### config.mk
export PLATFORM = ihp-sg13g2
export DESIGN_NAME = victim_select_controller
export DESIGN_NICKNAME = d
export VERILOG_FILES = /design/src/rtl/victim_select_controller_pkg.sv /design/src/rtl/victim_select_controller_finder.sv /design/src/rtl/victim_select_controller.sv
export SDC_FILE = /design/constraint.sdc
export NUM_CORES = 1
export LEC_CHECK = 0
export BUFFER_PORTS_ARGS = -buffer_cell sg13g2_buf_2
export CAP_MARGIN = 20
export CORE_AREA = 25 25 88 91
export DETAILED_ROUTE_END_ITERATION = 8
export DIE_AREA = 0 0 113 116
export SYNTH_ARGS = -nofsm -noshare
export SYNTH_HDL_FRONTEND = slang
export SYNTH_HIERARCHICAL = 1
export SYNTH_SLANG_ARGS = --single-unit
### constraint.sdc
create_clock -name clock -period 2.8 [get_ports clock]
set_input_delay 0.56 -clock clock [delete_from_list [all_inputs] [get_ports clock]]
set_output_delay 0.56 -clock clock [all_outputs]
set_load 0.01 [all_outputs]
### src/rtl/victim_select_controller_pkg.sv
// victim_select_package
// Shared definitions for the victim-select controller slice:
//   stateType        - controller FSM state encoding
//   counterWidthFor  - line-index width for a given number of cache lines
//                      (2 bits up to 4 lines, then one bit per doubling,
//                      saturating at 8 bits above 128 lines)
package victim_select_package;

  typedef enum logic [1:0] {
    IDLE,
    SELECT,
    WRITE_BACK,
    GRANT
  } stateType;

  function automatic int counterWidthFor(input int numberOfLines);
    if (numberOfLines <= 4)        return 2;
    else if (numberOfLines <= 8)   return 3;
    else if (numberOfLines <= 16)  return 4;
    else if (numberOfLines <= 32)  return 5;
    else if (numberOfLines <= 64)  return 6;
    else if (numberOfLines <= 128) return 7;
    else                           return 8;
  endfunction

endpackage

### src/rtl/victim_select_controller_finder.sv
// invalid_line_finder
// Combinational priority encoder returning the lowest-index cache line whose
// valid bit is clear. Only built when VICTIM_INVALID_FIRST_EN is defined.
// Ports:
//   validVector  in   per-line valid bits
//   found        out  at least one line is invalid
//   lineIndex    out  lowest invalid line index (0 when none is found)
module invalid_line_finder
  import victim_select_package::*;
#(
  parameter int NUMBER_OF_CACHE_LINES = 4,
  parameter int COUNTER_WIDTH         = counterWidthFor(NUMBER_OF_CACHE_LINES)
) (
  input  logic [NUMBER_OF_CACHE_LINES-1:0] validVector,
  output logic                             found,
  output logic [COUNTER_WIDTH-1:0]         lineIndex
);

  // Scanning from the top down lets each lower invalid line overwrite the
  // result, so the lowest index wins without a separate priority chain.
  always_comb begin
    found     = 1'b0;
    lineIndex = '0;
    for (int i = NUMBER_OF_CACHE_LINES - 1; i >= 0; i--) begin
      if (!validVector[i]) begin
        found     = 1'b1;
        lineIndex = COUNTER_WIDTH'(i);
      end
    end
  end

endmodule

### src/rtl/victim_select_controller.sv
// victim_select_controller
// Picks a victim line for an allocation request, writes it back first when it
// holds valid dirty data, then grants it and tells the replacement algorithm
// that the victim has just been used.
// Optional feature: define VICTIM_INVALID_FIRST_EN to prefer the lowest-index
// invalid line over the replacement algorithm's candidate.
// Ports:
//   clock, reset           rising-edge clock, asynchronous active-high reset
//   accessValid/Line       cache hit notification
//   allocateRequest        held by the requester until allocateGrant
//   allocateGrant/Line     one-cycle grant pulse with the chosen line
//   validVector/dirtyVector per-line state bits
//   writeBackRequest/Line  held until writeBackDone pulses
//   writeBackDone          write-back completion pulse
//   lastAccessedCacheLine, algorithmEnable, algorithmReset
//                          update/reset port towards the replacement algorithm
//   replacementCacheLine   replacement algorithm's current victim candidate
module victim_select_controller
  import victim_select_package::*;
#(
  parameter int NUMBER_OF_CACHE_LINES = 4,
  parameter int COUNTER_WIDTH         = counterWidthFor(NUMBER_OF_CACHE_LINES)
) (
  input  logic                             clock,
  input  logic                             reset,
  input  logic                             accessValid,
  input  logic [COUNTER_WIDTH-1:0]         accessLine,
  input  logic                             allocateRequest,
  output logic                             allocateGrant,
  output logic [COUNTER_WIDTH-1:0]         allocateLine,
  input  logic [NUMBER_OF_CACHE_LINES-1:0] validVector,
  input  logic [NUMBER_OF_CACHE_LINES-1:0] dirtyVector,
  output logic                             writeBackRequest,
  output logic [COUNTER_WIDTH-1:0]         writeBackLine,
  input  logic                             writeBackDone,
  output logic [COUNTER_WIDTH-1:0]         lastAccessedCacheLine,
  output logic                             algorithmEnable,
  output logic                             algorithmReset,
  input  logic [COUNTER_WIDTH-1:0]         replacementCacheLine
);

  stateType                 state;
  logic [COUNTER_WIDTH-1:0] victim;
  logic [COUNTER_WIDTH-1:0] candidate;
  logic                     candidateNeedsWriteBack;

`ifdef VICTIM_INVALID_FIRST_EN
  logic                     invalidFound;
  logic [COUNTER_WIDTH-1:0] invalidLine;

  invalid_line_finder #(
    .NUMBER_OF_CACHE_LINES(NUMBER_OF_CACHE_LINES),
    .COUNTER_WIDTH        (COUNTER_WIDTH)
  ) invalidFinder (
    .validVector(validVector),
    .found      (invalidFound),
    .lineIndex  (invalidLine)
  );

  assign candidate = invalidFound ? invalidLine : replacementCacheLine;
`else
  assign candidate = replacementCacheLine;
`endif

  // An invalid line never holds data worth saving, so the dirty bit only
  // matters when the chosen line is also valid.
  assign candidateNeedsWriteBack = validVector[candidate] & dirtyVector[candidate];

  // Main controller FSM. The grant and write-back outputs are registered and
  // set on the transition into their state, so they line up exactly with
  // GRANT and WRITE_BACK. Reset drops everything at once, which also aborts
  // an in-flight write-back without producing a grant.
  always_ff @(posedge clock or posedge reset) begin
    if (reset) begin
      state            <= IDLE;
      victim           <= '0;
      allocateGrant    <= 1'b0;
      allocateLine     <= '0;
      writeBackRequest <= 1'b0;
      writeBackLine    <= '0;
    end else begin
      allocateGrant <= 1'b0;
      case (state)
        IDLE: begin
          if (allocateRequest) begin
            state <= SELECT;
          end
        end
        SELECT: begin
          victim <= candidate;
          if (candidateNeedsWriteBack) begin
            state            <= WRITE_BACK;
            writeBackRequest <= 1'b1;
            writeBackLine    <= candidate;
          end else begin
            state         <= GRANT;
            allocateGrant <= 1'b1;
            allocateLine  <= candidate;
          end
        end
        WRITE_BACK: begin
          if (writeBackDone) begin
            state            <= GRANT;
            writeBackRequest <= 1'b0;
            writeBackLine    <= '0;
            allocateGrant    <= 1'b1;
            allocateLine     <= victim;
          end
        end
        GRANT: begin
          state        <= IDLE;
          allocateLine <= '0;
        end
        default: begin
          state <= IDLE;
        end
      endcase
    end
  end

  // The replacement algorithm is held in reset while we are, and released on
  // the first clock edge after our reset goes away.
  always_ff @(posedge clock or posedge reset) begin
    if (reset) begin
      algorithmReset <= 1'b1;
    end else begin
      algorithmReset <= 1'b0;
    end
  end

  // Hits are forwarded to the algorithm with zero latency, except in GRANT
  // where the freshly allocated victim must be reported as most recently used;
  // a hit in that cycle is deliberately dropped.
  always_comb begin
    algorithmEnable       = accessValid;
    lastAccessedCacheLine = accessLine;
    if (state == GRANT) begin
      algorithmEnable       = 1'b1;
      lastAccessedCacheLine = victim;
    end
  end

endmodule

### Yosys cells after proc, flatten, opt, wreduce, memory -nomap -nowiden

Cells that the tools add are included.

| word-level totals | value |
|---|---|
| flip-flop bits (word level) | 11 |
| output and inout port bits | 10 |
| logic and storage cells | 44 |

| operators by class | value |
|---|---|
| $lt $le $gt $ge | 1 |
| equal/unequal tests | 7 |
| mux-type cells | 22 |
| bitwise operators | 1 |
| reductions and logical operators | 6 |

Operators by type and width:

| kind | number |
|---|---|
| $mux W2 | 7 |
| $mux W1 | 8 |
| $ne A2 B2 Y1 const B | 4 |
| $pmux W2 S4 | 1 |
| $pmux W2 S3 | 1 |
| $reduce_and A3 Y1 | 2 |
| $bmux W1 S2 | 2 |
| $eq A2 B2 Y1 const B | 2 |
| $pmux W1 S2 | 2 |
| $pmux W2 S2 | 1 |
| $lt A2 B3 Y1 const B | 1 |
| $reduce_bool A3 Y1 | 1 |
| $eq A2 B1 Y1 const B | 1 |
| $logic_not A2 Y1 | 1 |
| $reduce_and A2 Y1 | 1 |
| $reduce_bool A2 Y1 | 1 |
| $and A1 B1 Y1 | 1 |

### Logic depth before layout (Yosys ltp)

Gate-level depths: netlist of run 1.

| depth | value |
|---|---|
| word-level depth | 5 |
| mapped depth | 5 |
| mapped depth without buffers | 4 |

### Least setup slack after synthesis of run 1

OpenSTA, ideal clock, no wires.

| timing path | value |
|---|---|
| kind | input to register |
| start point | input validVector[3] |
| end point | register allocateLine[0] |
| data arrival time | 1141 ps |
| setup slack | 1537 ps |
| cell stages on the path | 4 |
| buffers on the path | 0 |
| cells stage by stage | and2_1 > mux4_1 > a21oi_2 > mux2_1 |

| on the way | value |
|---|---|
| longest elaborated chain between the ends | 5 |

Ends and longest elaborated chain:

| item | RTL line | RTL |
|---|---|---|
| start: declaration | victim_select_controller.sv:31 | `input logic [NUMBER_OF_CACHE_LINES-1:0] validVector,` |
| $bmux W1 S2 | victim_select_controller.sv:67 | `assign candidateNeedsWriteBack = validVector[candidate] & dirtyVector[candidate];` |
| $mux W1 (not written as such) | victim_select_controller.sv:67 |  |
| $and A1 B1 Y1 | victim_select_controller.sv:67 |  |
| $ne A2 B2 Y1 (no source line) | -- |  |
| $reduce_and A3 Y1 (no source line) | -- |  |
| end signal: assignment | victim_select_controller.sv:98 | `allocateLine <= candidate;` |
| end signal: assignment | victim_select_controller.sv:107 | `allocateLine <= victim;` |
| end: declaration | victim_select_controller.sv:30 | `output logic [COUNTER_WIDTH-1:0] allocateLine,` |

No other way between the ends. The select of a mux whose other input is x is not followed.
A chain may end at the register's enable or synchronous reset.

### Final worst setup path of run 1

| timing path | value |
|---|---|
| start point | input accessLine[0] |
| end point | output lastAccessedCacheLine[0] |

| on the way | value |
|---|---|
| longest elaborated chain between the ends | 1 |

Ends and longest elaborated chain:

| item | RTL line | RTL |
|---|---|---|
| start: declaration | victim_select_controller.sv:27 | `input logic [COUNTER_WIDTH-1:0] accessLine,` |
| $mux W2 | victim_select_controller.sv:137 | `if (state == GRANT) begin` |
| end: declaration | victim_select_controller.sv:36 | `output logic [COUNTER_WIDTH-1:0] lastAccessedCacheLine,` |

No other way between the ends.

==> metrics, run 1 <==
result of the run finished clean; power density over cell area 458 nW/µm²; R2R Path End allocateLine[0]; master cell of the clock root buffer sg13g2_buf_2; number of buffers added on ports 26; Die Ht around 120 µm; worst slew pin tran 0.168 ns; GRT Resource Usage Total 0.0265; worst hold stages 2; total detailed-routing wirelength 2370 µm; layout overhead on the synthesized area 23.0%; crit path DAT approximately 0.81 ns; maximum level of the CTS H-tree 1; die outline area around 13000 µm²; via count of the first global-routing pass 523; maximum clock skew at final layout 0.00156 ns; gpl congestion 0.520; worst-path fanout max 1; Clock Pin Slew Worst Setup and Hold Paths 0.06 ns; count of pins over their slew limit 0; final routed wire length divided by cell count roughly 28 µm; post-cts hold buffer count 0; R2R setup slack 1.93 ns; antenna violations before repair 0; setup violation total in the final timing report 0; CTS buffer count 3; number of vias in the routed layout 440; Post-Synthesis Cell Area 1060 µm²; CP required around 2.2 ns; post-detailed-placement half-perimeter wirelength 1990 µm; number of gates resized after cts 0; max-slew headroom at the worst pin 0.933; cell taking the most area after synthesis sg13g2_dfrbpq_1; insertion delay to the later sink of the worst-skew pair 0.16 ns; worst setup path category input pin to output pin; post-CTS setup buffer count 0; floorplan row count 17; maximum number of pins on one net before global-route repair 9; number of top-level pins 27; Iteration-0 DRC Markers 6; core area 4010 µm²; area fraction of the dominant cell type after synthesis 0.509; unrepaired setup endpoints after global routing false; final total negative setup slack 0 ns; flip-flop and latch count after synthesis 11; VDD IR max ~1.9 mV; proportion of layout cells with a drive suffix above 1 0.360; nets@finish 104; Hold Crit Start writeBackLine[0]; sequential-to-total area share from yosys stat 0.509; post-detailed-route DRC marker count 0; post-route ant nets 0; Post-Syn Nets 72; TritonCTS clock tree done; worst reg-to-reg path cell count 4; Overflow after GRT 0; Hold Crit Class register to register; number of failing hold endpoints at the final stage 0; post-route clock period utilization 0.490; most frequent cell after synthesis sg13g2_dfrbpq_1; P_leak roughly 170 nW; number of max-fanout violations in the final report 0; number of detailed-route iterations in the first pass 3; count of inserted tapcells 0; clk buf depth 2; startpoint types input pin; CP endpoint kind output pin; end point of the most critical hold path writeBackLine[0]; minimum period implied by the final worst setup slack 1.37 ns; first-pass GRT wire length approximately 3600 µm; worst reg2reg path startpoint state[0]; synthesized area divided by synthesized cell count between 15 and 20 µm²; Top FF cell, synth sg13g2_dfrbpq_1; synth top area cells sg13g2_dfrbpq_1 51%, sg13g2_mux2_1 12%, sg13g2_o21ai_1 5.1%, sg13g2_buf_8 4.5%, sg13g2_and2_1 4.3%; library cells used by synthesis 17; Clock Sink Count 11; Post-synth top cells 11 x sg13g2_dfrbpq_1, 7 x sg13g2_mux2_1, 6 x sg13g2_o21ai_1, 5 x sg13g2_and2_1, 5 x sg13g2_inv_1; number of cells produced by synthesis 55; top achievable clock speed roughly 730 MHz; initial core utilization 0.264; total number of yosys warnings 3; max-capacitance violation count 0; via/cell ratio 5.12; horizontal extent of the die 113 µm; final design utilization 0.324; diode count 0
[kinds of logic after synthesis]
kind of cell	Yosys count	share of synthesized area
AO/OA/AOI/OAI	10	0.0909
XOR/XNOR	1	0.0137
buffers and inverters	7	0.0703
flip-flops	11	0.509
multiplexers	9	0.175
other	1	0.00686
AND/OR/NAND/NOR	16	0.134
[worst max-delay path, cell delays in order]
cell and delay (ns):
sg13g2_buf_2 0.06, sg13g2_mux2_1 0.11, sg13g2_buf_2 0.09
[sequential cells by signal, indices dropped and copies added (netlist names)]
register,flops
algorithmReset,1
allocateGrant,1
allocateLine,2
state,2
victim,2
writeBackLine,2
writeBackRequest,1
[area by class of cell]
cell class                 instances  area [µm²]
clock inverter                     1        5.44
tie                                1        7.26
multi-input combinational         36         437
sequential                        11         539
clock buffer                       3        27.2
inverter                           5        27.2
fill                             274        2710
timing repair buffer              29         258
[per-stage QoR]
| stage | hold WS [ns] | worst slack, ns | cells | total power [mW] | area [µm²] |
|---|---|---|---|---|---|
| after floorplan | 0.297 | 1.54 | 55 | 0.498 | 1060 |
| after global routing | 0.325 | 1.38 | 86 | 0.636 | 1300 |
| after global placement | 0.285 | 1.42 | 82 | 0.544 | 1270 |
| after CTS | 0.305 | 1.43 | 86 | 0.605 | 1300 |
| after detailed placement | 0.292 | 1.42 | 82 | 0.550 | 1270 |
| final | 0.302 | 1.43 | 86 | 0.596 | 1300 |
[cells in the final DEF, fill, tap and decap left out]
cell type        count
sg13g2_a21oi_1       3
sg13g2_a21oi_2       1
sg13g2_and2_1        5
sg13g2_buf_1         3
sg13g2_buf_2        29
sg13g2_dfrbpq_1     11
sg13g2_inv_1         6
sg13g2_mux2_1        7
sg13g2_mux2_2        1
sg13g2_mux4_1        1
sg13g2_nand2_1       4
sg13g2_nand2b_1      3
sg13g2_nand3_1       2
sg13g2_nand3b_1      1
sg13g2_nor2b_1       1
sg13g2_o21ai_1       6
sg13g2_tiehi         1
sg13g2_xor2_1        1
[layer usage]
metal / wire length [µm] / up-vias / global-route usage
Metal5: 0 / - / 0
Metal4: 4 / 0 / 0
Metal3: 1130 / 2 / 0.0479
Metal2: 1240 / 185 / 0.0587
Metal1: - / 253 / -
[report_power, final]
part	switching [mW]	internal [mW]
combinational	0.0955	0.114
clock	0.0319	0.0225
sequential	0.0247	0.308
total	0.152	0.444
[worst max-delay path by stage]
stage,endpoint,from,depth (start not counted)
floorplan,allocateLine[0],validVector[3],4
global route,lastAccessedCacheLine[0],state[0],3
detailed placement,allocateLine[1],replacementCacheLine[1],4
CTS,lastAccessedCacheLine[0],accessLine[0],3
finish,lastAccessedCacheLine[0],accessLine[0],3
global placement,allocateLine[1],replacementCacheLine[1],4
Power figures use the tool's default switching activity.
==> inputs of run 2 (changes only) <==
--- a/config.mk
+++ b/config.mk
@@ -5,6 +5,7 @@
 export SDC_FILE = /design/constraint.sdc
 export NUM_CORES = 1
 export LEC_CHECK = 0
+export ABC_AREA = 1
 export BUFFER_PORTS_ARGS = -buffer_cell sg13g2_buf_2
 export CAP_MARGIN = 20
 export CORE_AREA = 25 25 88 91
==> constraint.sdc (replaced) <==
create_clock -name clock -period 1.1 [get_ports clock]
set_input_delay 0.22 -clock clock [delete_from_list [all_inputs] [get_ports clock]]
set_output_delay 0.22 -clock clock [all_outputs]
set_load 0.01 [all_outputs]
==> metrics, run 2 <==
result of the run finished clean; Top FF cell, synth sg13g2_dfrbpq_1; final total negative setup slack 0 ns; maximum number of pins on one net before global-route repair 9; commonest cells after routing, fill and taps aside 29 x sg13g2_buf_2, 19 x sg13g2_nand2_1, 11 x sg13g2_inv_1, 11 x sg13g2_nand3_1, 11 x sg13g2_dfrbpq_1; post-route ant nets 0; worst slew pin tran 0.214 ns; R2R setup slack around 0.16 ns; worst reg2reg path startpoint state[1]; max-slew headroom at the worst pin 0.914; gpl congestion 0.543; Overflow after GRT 0; first-pass GRT wire length roughly 3600 µm; CTS buffer count 3; Total Power Consumption approximately 1.5 mW; CP endpoint kind output pin; maximum clock skew at final layout 0.00112 ns; worst-path fanout max 5; length of routed Metal3 wiring 1070 µm; worst setup path category register to output pin; critical path's largest stage delay 0.27 ns; Slowest-stage cell, CP sg13g2_dfrbpq_1; clk buf depth 2; layout overhead on the synthesized area 28.8%; synthesized area divided by synthesized cell count 14.2 µm²; final design utilization 0.328; Clock Sink Count 11; count of pins over their slew limit 0; proportion of layout cells with a drive suffix above 1 0.337; post-detailed-route DRC marker count 0; floorplan row count 17; worst reg-to-reg path cell count 8; library cells used by synthesis 11; flip-flop and latch count after synthesis 11; Die Ht 116 µm; most frequent standard cell in the layout excluding fill and tap cells sg13g2_buf_2; minimum period implied by the final worst setup slack 0.996 ns; nets@finish 122; crit path DAT 0.78 ns; core area 4010 µm²; top achievable clock speed 1000 MHz; most frequent cell after synthesis sg13g2_nand2_1; maximum level of the CTS H-tree 1; Hold Crit Start replacementCacheLine[1]; area fraction of the dominant cell type after synthesis 0.528; total number of yosys warnings 3; horizontal extent of the die 113 µm; via count of the first global-routing pass 557; final std cell area, no fill 1310 µm²; number of failing hold endpoints at the final stage 0; standard cell area after detailed placement roughly 1300 µm²; number of buffers added on ports 26; power density over cell area 1110 nW/µm²; Post-synth top cells 20 x sg13g2_nand2_1, 11 x sg13g2_dfrbpq_1, 11 x sg13g2_nand3_1, 10 x sg13g2_inv_1, 8 x sg13g2_o21ai_1; R2R Path End writeBackLine[0]; synth top area cells sg13g2_dfrbpq_1 53%, sg13g2_nand2_1 14%, sg13g2_nand3_1 9.8%, sg13g2_o21ai_1 7.1%, sg13g2_inv_1 5.3%; insertion delay to the later sink of the worst-skew pair 0.16 ns; cell taking the most area after synthesis sg13g2_dfrbpq_1; wire length on Metal2 1190 µm; number of top-level pins 27; CP Cell Sequence nand2_2, o21ai_1, buf_2; VDD IR max 7.65 mV; Post-Synthesis Cell Area 1020 µm²; startpoint types register; GRT Resource Usage Total 0.0257; CP required 0.88 ns; number of cells produced by synthesis 72; Iteration-0 DRC Markers 11; number of detailed-route iterations in the first pass 4; P_leak 173 nW; diode count 0; routed wl Metal4 ~34 µm; TritonCTS clock tree done; Clock Pin Slew Worst Setup and Hold Paths 0.06 ns; worst hold stages 3; Hold Crit Class input pin to register; post-route clock period utilization 0.905; final routed wire length divided by cell count around 22 µm; count of inserted tapcells 0; total detailed-routing wirelength 2290 µm; antenna violations before repair 0; non-filler cells in the finished layout 104; max-capacitance violation count 0; via/cell ratio 4.97; master cell of the clock root buffer sg13g2_buf_2; die outline area roughly 13000 µm²; initial core utilization 0.254; setup violation total in the final timing report 0; Post-Syn Nets 89; number of max-fanout violations in the final report 0; number of vias in the routed layout 517; sequential-to-total area share from yosys stat 0.528; end point of the most critical hold path victim[1]; placed cells 99; post-detailed-placement half-perimeter wirelength 1980 µm
run 2: cell types whose count changed in the layout (fill, tap and decap cells not counted), moves of 2 or more:
cell | previous run | this run
sg13g2_and2_1 | 5 | 0
sg13g2_buf_1 | 3 | 1
sg13g2_inv_1 | 6 | 11
sg13g2_inv_4 | 0 | 2
sg13g2_mux2_1 | 7 | 0
sg13g2_nand2_1 | 4 | 19
sg13g2_nand3_1 | 2 | 11
sg13g2_nor2_1 | 0 | 3
sg13g2_nor2_2 | 0 | 2
sg13g2_o21ai_1 | 6 | 8
run 2: through the flow:
step | hold slack (ns) | setup slack, ns
after floorplan | 0.291 | 0.265
after global placement | 0.279 | 0.127
after detailed placement | 0.277 | 0.104
after CTS | 0.226 | 0.0393
after global routing | 0.234 | -0.000980
final | 0.234 | 0.104
run 2: area by class of cell:
class / count / area (µm²)
fill: 282 / 2700
multi-input combinational: 48 / 401
clock inverter: 1 / 5.44
timing repair buffer: 28 / 258
tie: 1 / 7.26
inverter: 12 / 76.2
sequential: 11 / 539
clock buffer: 3 / 27.2
run 2: timing repair:
item,in CTS,in global routing
gates resized for setup,0,1
endpoints found under the setup margin,0,2
hold buffers,0,0
setup buffers,0,1
run 2: how the worst max path moves through the flow:
stage | startpoint | end | slack (ns) | depth (start not counted)
after floorplan | state[0] | allocateLine[0] | 0.26 | 6
final | state[0] | lastAccessedCacheLine[1] | 0.10 | 3
after global routing | state[1] | writeBackLine[1] | -0.001 | 8
after global placement | replacementCacheLine[0] | allocateLine[0] | 0.13 | 8
after detailed placement | replacementCacheLine[0] | allocateLine[1] | 0.10 | 8
after CTS | state[0] | lastAccessedCacheLine[1] | 0.04 | 3
run 2: worst max-delay path, delay by kind of cell (launching register included):
family	cells	cell delay (ns)
AO/OA/AOI/OAI	1	0.12
flip-flops	1	0.27
AND/OR/NAND/NOR	1	0.11
buffers and inverters	1	0.11
run 2: cells by family after synthesis:
| logic type | synth area share |
|---|---|
| buffers and inverters | 0.0747 |
| AOI/OAI and AO/OA | 0.0890 |
| other | 0.00712 |
| and+or+nand+nor | 0.301 |
| DFF | 0.528 |
run 2: where the power goes:
group / internal [mW] / switching (mW)
logic: 0.202 / 0.264
registers: 0.777 / 0.0739
clock network: 0.0571 / 0.0777
run 2: routing by layer:
metal   track usage  part of all wire
Metal3       0.0431              0.47
Metal2       0.0612              0.52
Metal4            0             0.015
Metal5            0                 0
==> inputs of run 3 (changes only) <==
--- a/config.mk
+++ b/config.mk
@@ -5,7 +5,6 @@
 export SDC_FILE = /design/constraint.sdc
 export NUM_CORES = 1
 export LEC_CHECK = 0
-export ABC_AREA = 1
 export BUFFER_PORTS_ARGS = -buffer_cell sg13g2_buf_2
 export CAP_MARGIN = 20
 export CORE_AREA = 25 25 88 91
==> metrics, run 3 (same netlist as run 1, synthesis figures left out) <==
number of max-fanout violations in the final report 0; CTS buffer count 3; final total negative setup slack 0 ns; VDD IR max a little under 9 mV; Slowest-stage cell, CP sg13g2_dfrbpq_1; number of gates resized after cts 0; count of inserted tapcells 0; maximum level of the CTS H-tree 1; maximum clock skew at final layout just over 0.0009 ns; maximum number of pins on one net before global-route repair 9; worst-path fanout max 4; initial core utilization 0.264; max-slew headroom at the worst pin 0.927; worst slew pin tran 0.184 ns; Overflow after GRT 0; post-detailed-route DRC marker count 0; setup violation total in the final timing report 0; post-cts hold buffer count 0; power density over cell area ~1200 nW/µm²; number of failing hold endpoints at the final stage 0; unrepaired setup endpoints after global routing false; CP endpoint kind output pin; horizontal extent of the die around 110 µm; number of filler cells placed in the layout between 200 and 300; Die Ht 116 µm; number of buffers added on ports 26; antenna violations before repair 0; R2R Path End allocateLine[1]; worst setup path category register to output pin; CP required 0.88 ns; TritonCTS clock tree done; top achievable clock speed 1010 MHz; kind of cell adding the most delay to the critical path flip-flops; post-detailed-placement half-perimeter wirelength 2000 µm; via/cell ratio ~5.6; total buffers and inverters traversed by the critical path 1; master cell of the clock root buffer sg13g2_buf_2; footprint of the multi-input gates 437 µm²; commonest cells after routing, fill and taps aside 30 x sg13g2_buf_2, 11 x sg13g2_dfrbpq_1, 7 x sg13g2_mux2_1; die outline area 13100 µm²; crit path DAT 0.77 ns; max-capacitance violation count 0; core area 4010 µm²; gpl congestion between 0.5 and 0.6; Hold Crit Start replacementCacheLine[1]; diode count 0; first-pass GRT wire length 3530 µm; end point of the most critical hold path writeBackLine[1]; number of top-level pins 27; worst hold stages 3; number of detailed-route iterations in the first pass 4; number of vias in the routed layout 480; post-CTS setup buffer count 0; most frequent standard cell in the layout excluding fill and tap cells sg13g2_buf_2; count of pins over their slew limit 0; CP Cell Sequence nand2_1, mux2_1, buf_2; Hold Crit Class input pin to register; floorplan row count 17; layout overhead on the synthesized area 23.2%; P_leak between 150 and 200 nW; minimum period implied by the final worst setup slack 0.992 ns; Clock Sink Count 11; clk buf depth 2; insertion delay to the later sink of the worst-skew pair 0.16 ns; startpoint types register; nets@finish 104; final worst slack 0.108 ns; worst reg-to-reg path cell count 4; Iteration-0 DRC Markers 13; critical path's largest stage delay 0.23 ns; R2R setup slack 0.23 ns; proportion of layout cells with a drive suffix above 1 0.372; via count of the first global-routing pass roughly 500; final routed wire length divided by cell count 27.0 µm; post-route ant nets 0; worst reg2reg path startpoint state[0]; GRT Resource Usage Total 0.0256; post-route clock period utilization 0.902; total detailed-routing wirelength 2320 µm; Seq. cell area 539 µm²; Placement Setup Slack 0.0706 ns; result of the run finished clean; Clock Pin Slew Worst Setup and Hold Paths 0.06 ns
## run 3: changes by cell type in the layout (fill, tap and decap cells not counted), sizes merged
cell,delta
inv,-7
mux2,+8
nand3b,+1
nand2b,+1
nand2,-16
a21oi,+2
nor2,-5
o21ai,-2
mux4,+1
nor2b,+1
nand3,-9
buf,+1
and2,+5
xor2,+1
## run 3: report_power, final
| group | total, mW | switching [mW] | internal [mW] |
|---|---|---|---|
| registers | 0.849 | 0.0652 | 0.783 |
| clock network | 0.137 | 0.0798 | 0.0571 |
| logic | 0.531 | 0.241 | 0.290 |
## run 3: routing by layer
metal | wire length, µm | vias to the layer above | global-route usage
Metal1 | - | 255 | -
Metal2 | 1160 | 218 | 0.0601
Metal3 | 1120 | 7 | 0.0437
Metal4 | 43 | 0 | 0
Metal5 | 0 | - | 0
## run 3: through the flow
step                      hold WS [ns]  instance area, µm²  cells  utilization  power [mW]
final                            0.257                1300     86        0.325        1.52
after global routing             0.244                1300     86        0.325        1.62
after CTS                        0.253                1300     86        0.325        1.54
after detailed placement         0.295                1270     82        0.317        1.40
after global placement           0.291                1270     82        0.317        1.39
after floorplan                  0.297                1060     55            -        1.27
## run 3: worst register-to-register path, delay by kind of cell (launching register included)
kind | cells | stage delay (ns)
flops | 1 | 0.23
mux | 1 | 0.14
compound gates | 1 | 0.09
simple gates | 1 | 0.17
buf+inv | 1 | 0.13
## run 3: area by class of cell
cell class / count / area share
Clock buffer: 3 / 0.0209
Clock inverter: 1 / 0.00418
Inverter: 5 / 0.0209
Multi-Input combinational cell: 36 / 0.336
Sequential cell: 11 / 0.414
Tie cell: 1 / 0.00557
Timing Repair Buffer: 29 / 0.199
## run 3: worst max path at each step
stage / from / end / slack, ns / cells past startpoint
2_1_floorplan: validVector[3] / allocateLine[0] / 0.18 / 4
3_3_place_gp: validVector[3] / allocateLine[1] / 0.09 / 5
3_5_place_dp: validVector[3] / allocateLine[1] / 0.07 / 5
4_1_cts: state[0] / lastAccessedCacheLine[1] / 0.1 / 3
5_1_grt: state[0] / lastAccessedCacheLine[1] / 0.02 / 3
6_report: state[0] / lastAccessedCacheLine[1] / 0.11 / 3
